## src/rtl/cache_miss_fsm.sv

```systemverilog
// Cache set controller: decodes hits into the set control word and runs
// the dirty write-back plus line refill against word-wide memory on a miss.
module cache_miss_fsm #(
    parameter int TAG_WIDTH    = 22,
    parameter int INDEX_WIDTH  = 6,
    parameter int OFFSET_WIDTH = 4
) (
    input  logic                 clk_i,
    input  logic                 rst_i,
    input  logic                 read_en_i,
    input  logic                 write_en_i,
    input  logic [31:0]          addr_i,
    input  logic                 hit_i,
    input  logic                 dirty_i,
    input  logic [TAG_WIDTH-1:0] tag_i,
    input  logic                 mem_ready_i,
    output logic [5:0]           control_o,
    output logic [31:0]          mem_addr_o,
    output logic                 mem_req_o,
    output logic                 mem_we_o,
    output logic                 stall_o
);

    localparam int CNT_W  = OFFSET_WIDTH - 2;
    localparam int LINE_W = 32 - OFFSET_WIDTH;
    localparam logic [CNT_W-1:0] LAST_WORD = '1;

    localparam logic [5:0] CTRL_READ_HIT  = 6'b000011;
    localparam logic [5:0] CTRL_WRITE_HIT = 6'b101111;
    localparam logic [5:0] CTRL_FILL_WORD = 6'b100000;
    localparam logic [5:0] CTRL_FILL_LAST = 6'b111000;

    typedef enum logic [1:0] {
        IDLE       = 2'd0,
        WRITE_BACK = 2'd1,
        REFILL     = 2'd2
    } state_t;

    state_t                 r_state, w_state_next;
    logic [CNT_W-1:0]       r_cnt, w_cnt_next;
    logic [LINE_W-1:0]      r_line, w_line_next;
    logic [TAG_WIDTH-1:0]   r_victim_tag, w_victim_tag_next;

    logic                   w_req;
    logic [INDEX_WIDTH-1:0] w_index;
    logic [TAG_WIDTH-1:0]   w_line_tag;
    logic [5:0]             w_control;
    logic [31:0]            w_mem_addr;
    logic                   w_mem_req;
    logic                   w_mem_we;
    logic                   w_stall;

    assign w_req      = read_en_i | write_en_i;
    assign w_index    = r_line[INDEX_WIDTH-1:0];
    assign w_line_tag = r_line[LINE_W-1:INDEX_WIDTH];

    always_ff @(posedge clk_i or posedge rst_i) begin
        if (rst_i) begin
            r_state      <= IDLE;
            r_cnt        <= '0;
            r_line       <= '0;
            r_victim_tag <= '0;
        end else begin
            r_state      <= w_state_next;
            r_cnt        <= w_cnt_next;
            r_line       <= w_line_next;
            r_victim_tag <= w_victim_tag_next;
        end
    end

    always_comb begin
        w_state_next      = r_state;
        w_cnt_next        = r_cnt;
        w_line_next       = r_line;
        w_victim_tag_next = r_victim_tag;
        w_control         = '0;
        w_mem_addr        = '0;
        w_mem_req         = 1'b0;
        w_mem_we          = 1'b0;
        w_stall           = 1'b0;

        case (r_state)
            IDLE: begin
                if (w_req) begin
                    if (hit_i) begin
                        w_control = write_en_i ? CTRL_WRITE_HIT : CTRL_READ_HIT;
                    end else begin
                        w_stall           = 1'b1;
                        w_line_next       = addr_i[31:OFFSET_WIDTH];
                        w_victim_tag_next = tag_i;
                        w_cnt_next        = '0;
                        w_state_next      = dirty_i ? WRITE_BACK : REFILL;
                    end
                end
            end

            WRITE_BACK: begin
                // offset_sel stays 0 so the set presents the word at mem_addr's offset
                w_mem_req  = 1'b1;
                w_mem_we   = 1'b1;
                w_stall    = 1'b1;
                w_mem_addr = {r_victim_tag, w_index, r_cnt, 2'b00};
                if (mem_ready_i) begin
                    if (r_cnt == LAST_WORD) begin
                        w_cnt_next   = '0;
                        w_state_next = REFILL;
                    end else begin
                        w_cnt_next = r_cnt + 1'b1;
                    end
                end
            end

            REFILL: begin
                w_mem_req  = 1'b1;
                w_stall    = 1'b1;
                w_mem_addr = {w_line_tag, w_index, r_cnt, 2'b00};
                if (mem_ready_i) begin
                    if (r_cnt == LAST_WORD) begin
                        w_control    = CTRL_FILL_LAST;
                        w_cnt_next   = '0;
                        w_state_next = IDLE;
                    end else begin
                        w_control  = CTRL_FILL_WORD;
                        w_cnt_next = r_cnt + 1'b1;
                    end
                end
            end

            default: begin
                w_state_next = IDLE;
                w_cnt_next   = '0;
            end
        endcase
    end

    // Reset silences every output at once, even while a request is still presented.
    assign control_o  = rst_i ? 6'b0  : w_control;
    assign mem_addr_o = rst_i ? 32'b0 : w_mem_addr;
    assign mem_req_o  = rst_i ? 1'b0  : w_mem_req;
    assign mem_we_o   = rst_i ? 1'b0  : w_mem_we;
    assign stall_o    = rst_i ? 1'b0  : w_stall;

endmodule

```

## config.mk

```make
export PLATFORM = ihp-sg13g2
export DESIGN_NAME = cache_miss_fsm
export DESIGN_NICKNAME = d
export VERILOG_FILES = /design/src/rtl/cache_miss_fsm.sv
export SDC_FILE = /design/constraint.sdc
export NUM_CORES = 1
export LEC_CHECK = 0
export BUFFER_PORTS_ARGS = -buffer_cell sg13g2_buf_4
export CAP_MARGIN = 20
export CELL_PAD_IN_SITES_DETAIL_PLACEMENT = 1
export CELL_PAD_IN_SITES_GLOBAL_PLACEMENT = 1
export CORE_UTILIZATION = 42
export CTS_CLUSTER_DIAMETER = 100
export CTS_CLUSTER_SIZE = 4
export DETAILED_ROUTE_END_ITERATION = 12
export GPL_ROUTABILITY_DRIVEN = 0
export GPL_TIMING_DRIVEN = 0
export MAX_ROUTING_LAYER = Metal4
export PLACE_DENSITY = 0.94
export SYNTH_ARGS = -nofsm -noshare
export SYNTH_HDL_FRONTEND = slang
export SYNTH_SLANG_ARGS = --single-unit
```

## constraint.sdc

```tcl
create_clock -name clk_i -period 3.31 [get_ports clk_i]
set_clock_uncertainty 0.15 [all_clocks]
set_input_delay 0.1655 -clock clk_i [delete_from_list [all_inputs] [get_ports clk_i]]
set_output_delay 0.1655 -clock clk_i [all_outputs]
set_load 0.02 [all_outputs]
```

## After elaboration in Yosys (flattened, before gate mapping)

Index checks and enable logic that the tools add are counted.
W data, S select, Z words.

- Word-level logic and storage cells: 52
- Input bits: 61
- Flip-flop bits (word level): 54
- Output and inout bits: 41

- Reduce and logical (&&, ||, !) cells: 5
- Bitwise gates (word level): 2
- $add $sub $neg: 1
- Muxes and demuxes: 30
- Eq/ne operators: 10

Operators by type and width:

| kind | count |
|---|---|
| $pmux W32 S2 | 1 |
| $mux W32 | 1 |
| $mux W6 | 5 |
| $mux W2 | 11 |
| $ne A2 B2 Y1 const B | 6 |
| $pmux W6 S2 | 1 |
| $mux W1 | 7 |
| $pmux W2 S3 | 1 |
| $reduce_and A3 Y1 | 2 |
| $reduce_and A6 Y1 | 1 |
| $mux W5 | 1 |
| $eq A2 B2 Y1 const B | 2 |
| $pmux W2 S2 | 1 |
| $add A2 B1 Y2 const B | 1 |
| $eq A2 B1 Y1 const B | 1 |
| $logic_not A2 Y1 | 1 |
| $ne A2 B1 Y1 const B | 1 |
| $pmux W1 S2 | 1 |
| $reduce_or A2 Y1 | 1 |
| $not A1 Y1 | 1 |
| $or A1 B1 Y1 | 1 |

## Longest topological paths before layout

Gate-level depths: netlist of the first run.

- Depth in word-level cells: 5
- Mapped depth: 6
- Gate-level depth less buffers: 3

## Worst setup path after synthesis of the first run

OpenSTA, ideal clock, no wires.

- Path kind: reg2out
- Start: register r_state[1]
- End: output port control_o[5]
- Data required time: 2.994 ns
- Path slack: 2.092 ns
- Buffers on the path: 1
- Arrival time: 0.902 ns
- Cell stages (with the launch flop): 4
- Cells stage by stage: dfrbpq_1 buf_8 nor4_1 a21o_1

- Word-level cells in the longest chain between the ends: 3
- Elaborated cells on any way between the ends: 4
- Classes of those cells: 1 x eq/ne; 2 x mux; 1 x reduce/logical

RTL lines:

| item | RTL line | source |
|---|---|---|
| from (decl) | 39 | `state_t r_state, w_state_next;` |
| from (signal assigned) | 64 | `r_state <= w_state_next;` |
| $eq A2 B2 Y1 / $logic_not A2 Y1 (equally long branches) | 82 | `case (r_state)` |
| $pmux W6 S2 * | 82 |  |
| $mux W6 * | 137 | `assign control_o = rst_i ? 6'b0 : w_control;` |
| to (decl) | 17 | `output logic [5:0] control_o,` |

Mark *: on every way between the ends. The rest lies on a longest branch, timed or not.

## Worst setup path after layout of the first run

- Start: register r_state[0]
- End: output port mem_addr_o[26]

- Word-level cells in the longest chain between the ends: 3
- Elaborated cells on any way between the ends: 4
- Classes of those cells: 2 x eq/ne; 2 x mux

RTL lines:

| item | RTL line | source |
|---|---|---|
| $eq A2 B2 Y1 / $eq A2 B1 Y1 (equally long branches) | 82 |  |
| $pmux W32 S2 * | 82 |  |
| $mux W32 * | 138 | `assign mem_addr_o = rst_i ? 32'b0 : w_mem_addr;` |
| to (decl) | 18 | `output logic [31:0] mem_addr_o,` |

Marked as above.

==> out/metrics.csv, run 1 <==
metric,value,unit
root buf cell,buf_4,
sequential share of the synthesized area,0.5241,
Final ANT Viol Nets,0,
initial antenna violation count,0,
Slew HR,0.8944,
largest net degree at the start of global routing,9,
min cycle time layout,1.948,ns
Initial Util,0.4377,
Boundary Pins,102,
Die Y,144.6,um
core region area,11530,um2
R2R setup slack,1.67,ns
WP data arrival,1.63,ns
PortBufs,95,
cts bufs inserted,9,
fill cell count,669,
Metal4 wire len,275,um
final setup TNS,0,ns
Area contributors post-synth,"dfrbpq_1 52%, mux2_1 18%, a21o_1 6.3%, buf_16 5.4%, nor3_1 4.3%",
drt drc,0,
Metal2 wire length,8.267,mm
top cell type's share of synthesized area,0.5241,
top cell type by total area after synthesis,dfrbpq_1,
status,"finished, final reports clean",
# Post-CTS Setup Buffers,0,
nets@finish,476,
Worst Hold Class,input port to flop,
pins over their fanout limit,0,
CP Capture Type,primary output,
reported max-cap violation count,0,
post-DR wirelength/cell,32.59,um
layout cell share with drive strength beyond 1,0.3012,
Layout area overhead,50.07,%
Tapcell Cnt,0,
die width,144.6,um
number of global-route vias before repair,2582,
Die Area,20920,um2
detailed placement HPWL,9.535,mm
fin crit share,0.5884,
DRT Pass-1 Iters,4,
CP max FO,8,
Multi-input gate area,1818,um2
drt initial violations,145,
dpl ws,1.593,ns
Crit Path Category,flop to primary output,
drt total wl,13.53,mm
Power Density,350.8,nW/um2
GRT Util Overall,0.1237,
Final Max Tran Viols,0,
post-synth cell types,27,
CTS tree,done,
vias per cell,5.672,
required time worst endpoint,2.99,ns
clock-pin slew on the worst setup and hold paths,0.05,ns
worst-skew pair later-pin latency,0.24,ns
"commonest non-fill, non-tap cell in the layout",buf_4,
Seq. cell area,2645,um2
static leakage,288.0,nW
crit start category,flop,
"leading cell types in the layout, fill and taps excluded","104 x buf_4, 54 x dfrbpq_1, 51 x dlygate4sd3_1",
Avg Synthesized Cell Area,21.57,um2
final setup fails,0,
H-tree depth,3,
Synth Cell Area,5048,um2
synthesized flop and latch total,54,
GRT overflow,0,
worst IR drop on VDD,3.774,mV
Max Fclk,0.5134,GHz
fin worst setup slack,1.362,ns
row count,28,
via count,2354,
synthesized instance count,234,
yosys warns,1,
hold slack final,0.06347,ns
Metal3 wire len,4.984,mm
CTS sink count,54,
worst slew pin tran,0.2649,ns
Final Hold Vio Count,0,
ant diodes,0,
DR top layer,Metal4,
unrepaired setup endpoints after global routing,false,
first-pass GRT wire length,20.42,mm
clock tree buffer depth,2,
## flip-flops by register name (all words and copies together) (netlist names)
| register | count |
|---|---|
| r_state | 2 |
| r_cnt | 2 |
| r_line | 28 |
| r_victim_tag | 22 |
## cells by family (layout without fill, tap and decap cells)
kind of cell,Yosys count,in the layout,share of synthesized area
compound gates,33,33,0.07764
flops,54,54,0.5241
buf+inv,44,224,0.1143
mux,51,51,0.1840
xor+xnor,1,1,0.002876
other cells,1,2,0.001438
simple gates,50,50,0.09562
## power by group
part | total (mW) | internal (mW) | switching [mW]
logic | 0.965 | 0.571 | 0.394
registers | 1.44 | 1.32 | 0.124
clock network | 0.249 | 0.102 | 0.147
## area by class of cell
class                           count  area share
Tie cell                            2    0.001916
Clock buffer                        9     0.01725
Timing Repair Buffer              169      0.3140
Buffer                             19     0.05820
Clock inverter                      2    0.001437
Sequential cell                    54      0.3492
Multi-Input combinational cell    135      0.2400
Inverter                           25     0.01796
## stage by stage
step | instance area, um2 | util | power [mW] | std cells
floorplan | 5055 | - | 2.018 | 235
global placement | 6434 | 0.5579 | 2.301 | 330
detailed placement | 6601 | 0.5724 | 2.364 | 353
CTS | 7575 | 0.6569 | 2.646 | 415
global route | 7575 | 0.6569 | 2.781 | 415
finish | 7575 | 0.6569 | 2.657 | 415
## timing repair
action                     CTS  global route
hold buffers                51             0
setup endpoints to repair    0             0
hold endpoints to repair    52             0
resized for setup            0             0
## critical path, cell delays in order, from the launching register on
cell	delay, ns
dfrbpq_1	0.22
buf_16	0.09
buf_1	0.17
nand2b_1	0.15
nor2_2	0.17
buf_8	0.12
buf_1	0.17
a21o_1	0.18
buf_4	0.12
## cells in the mapped netlist
cell,n
nor2_2,2
nor4_1,2
mux2_2,2
buf_8,4
buf_1,4
a22oi_1,1
o21ai_1,5
nand3b_1,1
a21o_1,25
mux2_1,49
buf_2,5
inv_1,25
nor2_1,3
nand2b_1,4
and3_1,1
nand3_1,1
dfrbpq_1,54
buf_16,6
and2_1,8
or4_2,1
a21oi_1,2
nor4_2,1
nor2b_1,1
nor3_1,24
xnor2_1,1
tielo,1
or2_1,1
## layer usage
metal | up-vias | global-route usage
Metal5 | - | -
Metal1 | 1204 | -
Metal4 | 0 | 0
Metal3 | 36 | 0.1149
Metal2 | 1114 | 0.2592
## worst paths after layout
| path | start | depth (start not counted) | to |
|---|---|---|---|
| min | hit_i | 3 | r_state[1]$_DFFE_PP0P_ |
| min reg2reg | r_line[10]$_DFFE_PP0P_ | 1 | r_line[10]$_DFFE_PP0P_ |
| min in group asynchronous | rst_i | 6 | r_victim_tag[7]$_DFFE_PP0P_ |
| max reg2reg | r_state[0]$_DFFE_PP0P_ | 7 | r_line[23]$_DFFE_PP0P_ |
| max in group asynchronous | rst_i | 8 | r_victim_tag[15]$_DFFE_PP0P_ |
| max | r_state[0]$_DFFE_PP0P_ | 8 | mem_addr_o[26] |
Note: power is estimated with default switching activity, not from simulation.
==> run 2, diff against run 1 <==
Clock period 3.31 ns to 2 ns, I/O delays scaled along.
==> run 2 against run 1 <==
  * Combinational power is 68% higher
  * Critical path depth stayed put
  * Register-to-register slack worse by 1.3 ns
  * Non-clock buffer count rose by 2
  * Worst hold slack lost 0.0060 ns
  * Die area did not move
  * Final cell count is 0.48% higher
  * Worst setup slack got worse by 1.2 ns
  * Count of clock-buffer cells in the layout stayed put
  * Largest power group unchanged
  * Clock power is 65% higher
  * Highest routed layer unchanged
==> out/metrics.csv, run 2 (same netlist as run 1, synthesis figures left out) <==
metric,value,unit
"leading cell types in the layout, fill and taps excluded","104 x buf_4, 54 x dfrbpq_1, 53 x dlygate4sd3_1",
clock tree buffer depth,2,
Multi-input gate area,1818,um2
post-DR wirelength/cell,32.89,um
Layout area overhead,50.72,%
Final Max Tran Viols,0,
WP data arrival,1.62,ns
R2R setup slack,0.35,ns
static leakage,287.7,nW
crit path to,mem_addr_o[26],
fill cell count,661,
"commonest non-fill, non-tap cell in the layout",buf_4,
pins over their fanout limit,0,
fin worst setup slack,0.1260,ns
worst r2r dst,r_line[23]$_DFFE_PP0P_,
via count,2371,
Seq. cell area,2645,um2
max reg flops,28,
CP Capture Type,primary output,
CP Cell Sequence,buf_8 -> buf_1 -> nand2b_1 -> nor2_2 -> buf_8 -> buf_1 -> a21o_1 -> buf_4,
GRT overflow,0,
# Post-CTS Setup Buffers,0,
worst-skew pair later-pin latency,0.23,ns
drt total wl,13.71,mm
Crit. path cell count,8,
core region area,11530,um2
crit start category,flop,
detailed placement HPWL,9.535,mm
worst r2r path cells,7,
root buf cell,buf_4,
Die Y,144.6,um
row count,28,
required time worst endpoint,1.75,ns
number of global-route vias before repair,2622,
vias per cell,5.686,
Placement Cell Area,6601,um2
Worst Hold Class,input port to flop,
CP max FO,8,
Die Area,20920,um2
clock-pin slew on the worst setup and hold paths,0.05,ns
Crit Path Category,flop to primary output,
Initial Util,0.4377,
Worst R2R Start,r_state[0]$_DFFE_PP0P_,
Boundary Pins,102,
DRT Pass-1 Iters,4,
PortBufs,95,
dpl ws,0.3484,ns
first-pass GRT wire length,20.76,mm
crit path buf inv count,5,
kind of cell adding the most delay to the critical path,buffers and inverters,
unrepaired setup endpoints after global routing,false,
CP peak stage delay,0.23,ns
drt initial violations,154,
initial antenna violation count,0,
ant diodes,0,
critical path's slowest cell,dfrbpq_1,
reported max-cap violation count,0,
Worst Setup SP,r_state[1]$_DFFE_PP0P_,
nets@finish,478,
Max Fclk,0.5336,GHz
H-tree depth,3,
final instance area,7608,um2
die width,144.6,um
Final ANT Viol Nets,0,
CTS sink count,54,
CTS tree,done,
min cycle time layout,1.874,ns
fin crit share,0.9370,
Final Hold Vio Count,0,
Tapcell Cnt,0,
cts bufs inserted,9,
layout cell share with drive strength beyond 1,0.2998,
largest net degree at the start of global routing,9,
worst IR drop on VDD,6.302,mV
biggest regs,"r_line x28, r_victim_tag x22",
final setup fails,0,
worst slew pin tran,0.2634,ns
Slew HR,0.8950,
GRT Util Overall,0.1249,
drt drc,0,
Top reg by flops,r_line,
status,"finished, final reports clean",
Power Density,580.1,nW/um2
run 2: how the worst min path moves through the flow:
stage,slack (ns),cells past startpoint,from,end
finish,0.06,3,hit_i,r_cnt[0]$_DFFE_PP0P_
global route,0.05,3,hit_i,r_cnt[0]$_DFFE_PP0P_
CTS,0.05,3,hit_i,r_cnt[0]$_DFFE_PP0P_
detailed placement,0.14,2,dirty_i,r_state[1]$_DFFE_PP0P_
global placement,0.11,2,dirty_i,r_state[1]$_DFFE_PP0P_
floorplan,0.03,1,dirty_i,r_state[1]$_DFFE_PP0P_
run 2: what timing repair did:
action / CTS / global route
gates resized for setup: 0 / 0
hold buffers: 53 / 0
endpoints found under the hold margin: 53 / 0
run 2: per-layer routing:
| layer | share of wire | global-route usage | wire length, um | vias to the layer above |
|---|---|---|---|---|
| Metal1 | - | - | - | 1207 |
| Metal2 | 0.61 | 0.2588 | 8367 | 1122 |
| Metal3 | 0.37 | 0.1167 | 5059 | 42 |
| Metal4 | 0.021 | 0.001746 | 287 | 0 |
| Metal5 | 0 | - | 0 | - |
run 2: through the flow:
stage                     utilization  hold WS, ns  power (mW)  TNS (ns)  std cells
after global routing           0.6597      0.04721       4.617         0        417
after floorplan                     -      0.03118       3.340         0        235
after CTS                      0.6597      0.05257       4.391         0        417
after detailed placement       0.5724       0.1393       3.913         0        353
final                          0.6597      0.05748       4.413         0        417
after global placement         0.5579       0.1094       3.808    -11.82        330
run 2: cell type report:
cell class / instances / area share
Sequential cell: 54 / 0.3477
Inverter: 25 / 0.01789
Clock buffer: 9 / 0.01717
Buffer: 19 / 0.05795
Timing Repair Buffer: 171 / 0.3170
Multi-Input combinational cell: 135 / 0.2390
Tie cell: 2 / 0.001908
Clock inverter: 2 / 0.001431
run 2: power by group:
group	total (mW)	internal, mW	switching, mW
logic	1.62	0.957	0.659
clock network	0.410	0.169	0.240
registers	2.39	2.18	0.203
total	4.41	3.31	1.10
run 2: worst reg2reg max path, stage by stage, from the launching register on:
cell and delay, ns:
dfrbpq_1 0.21, buf_16 0.09, buf_1 0.15, nor4_2 0.22
buf_8 0.16, buf_16 0.09, buf_1 0.23, mux2_1 0.22
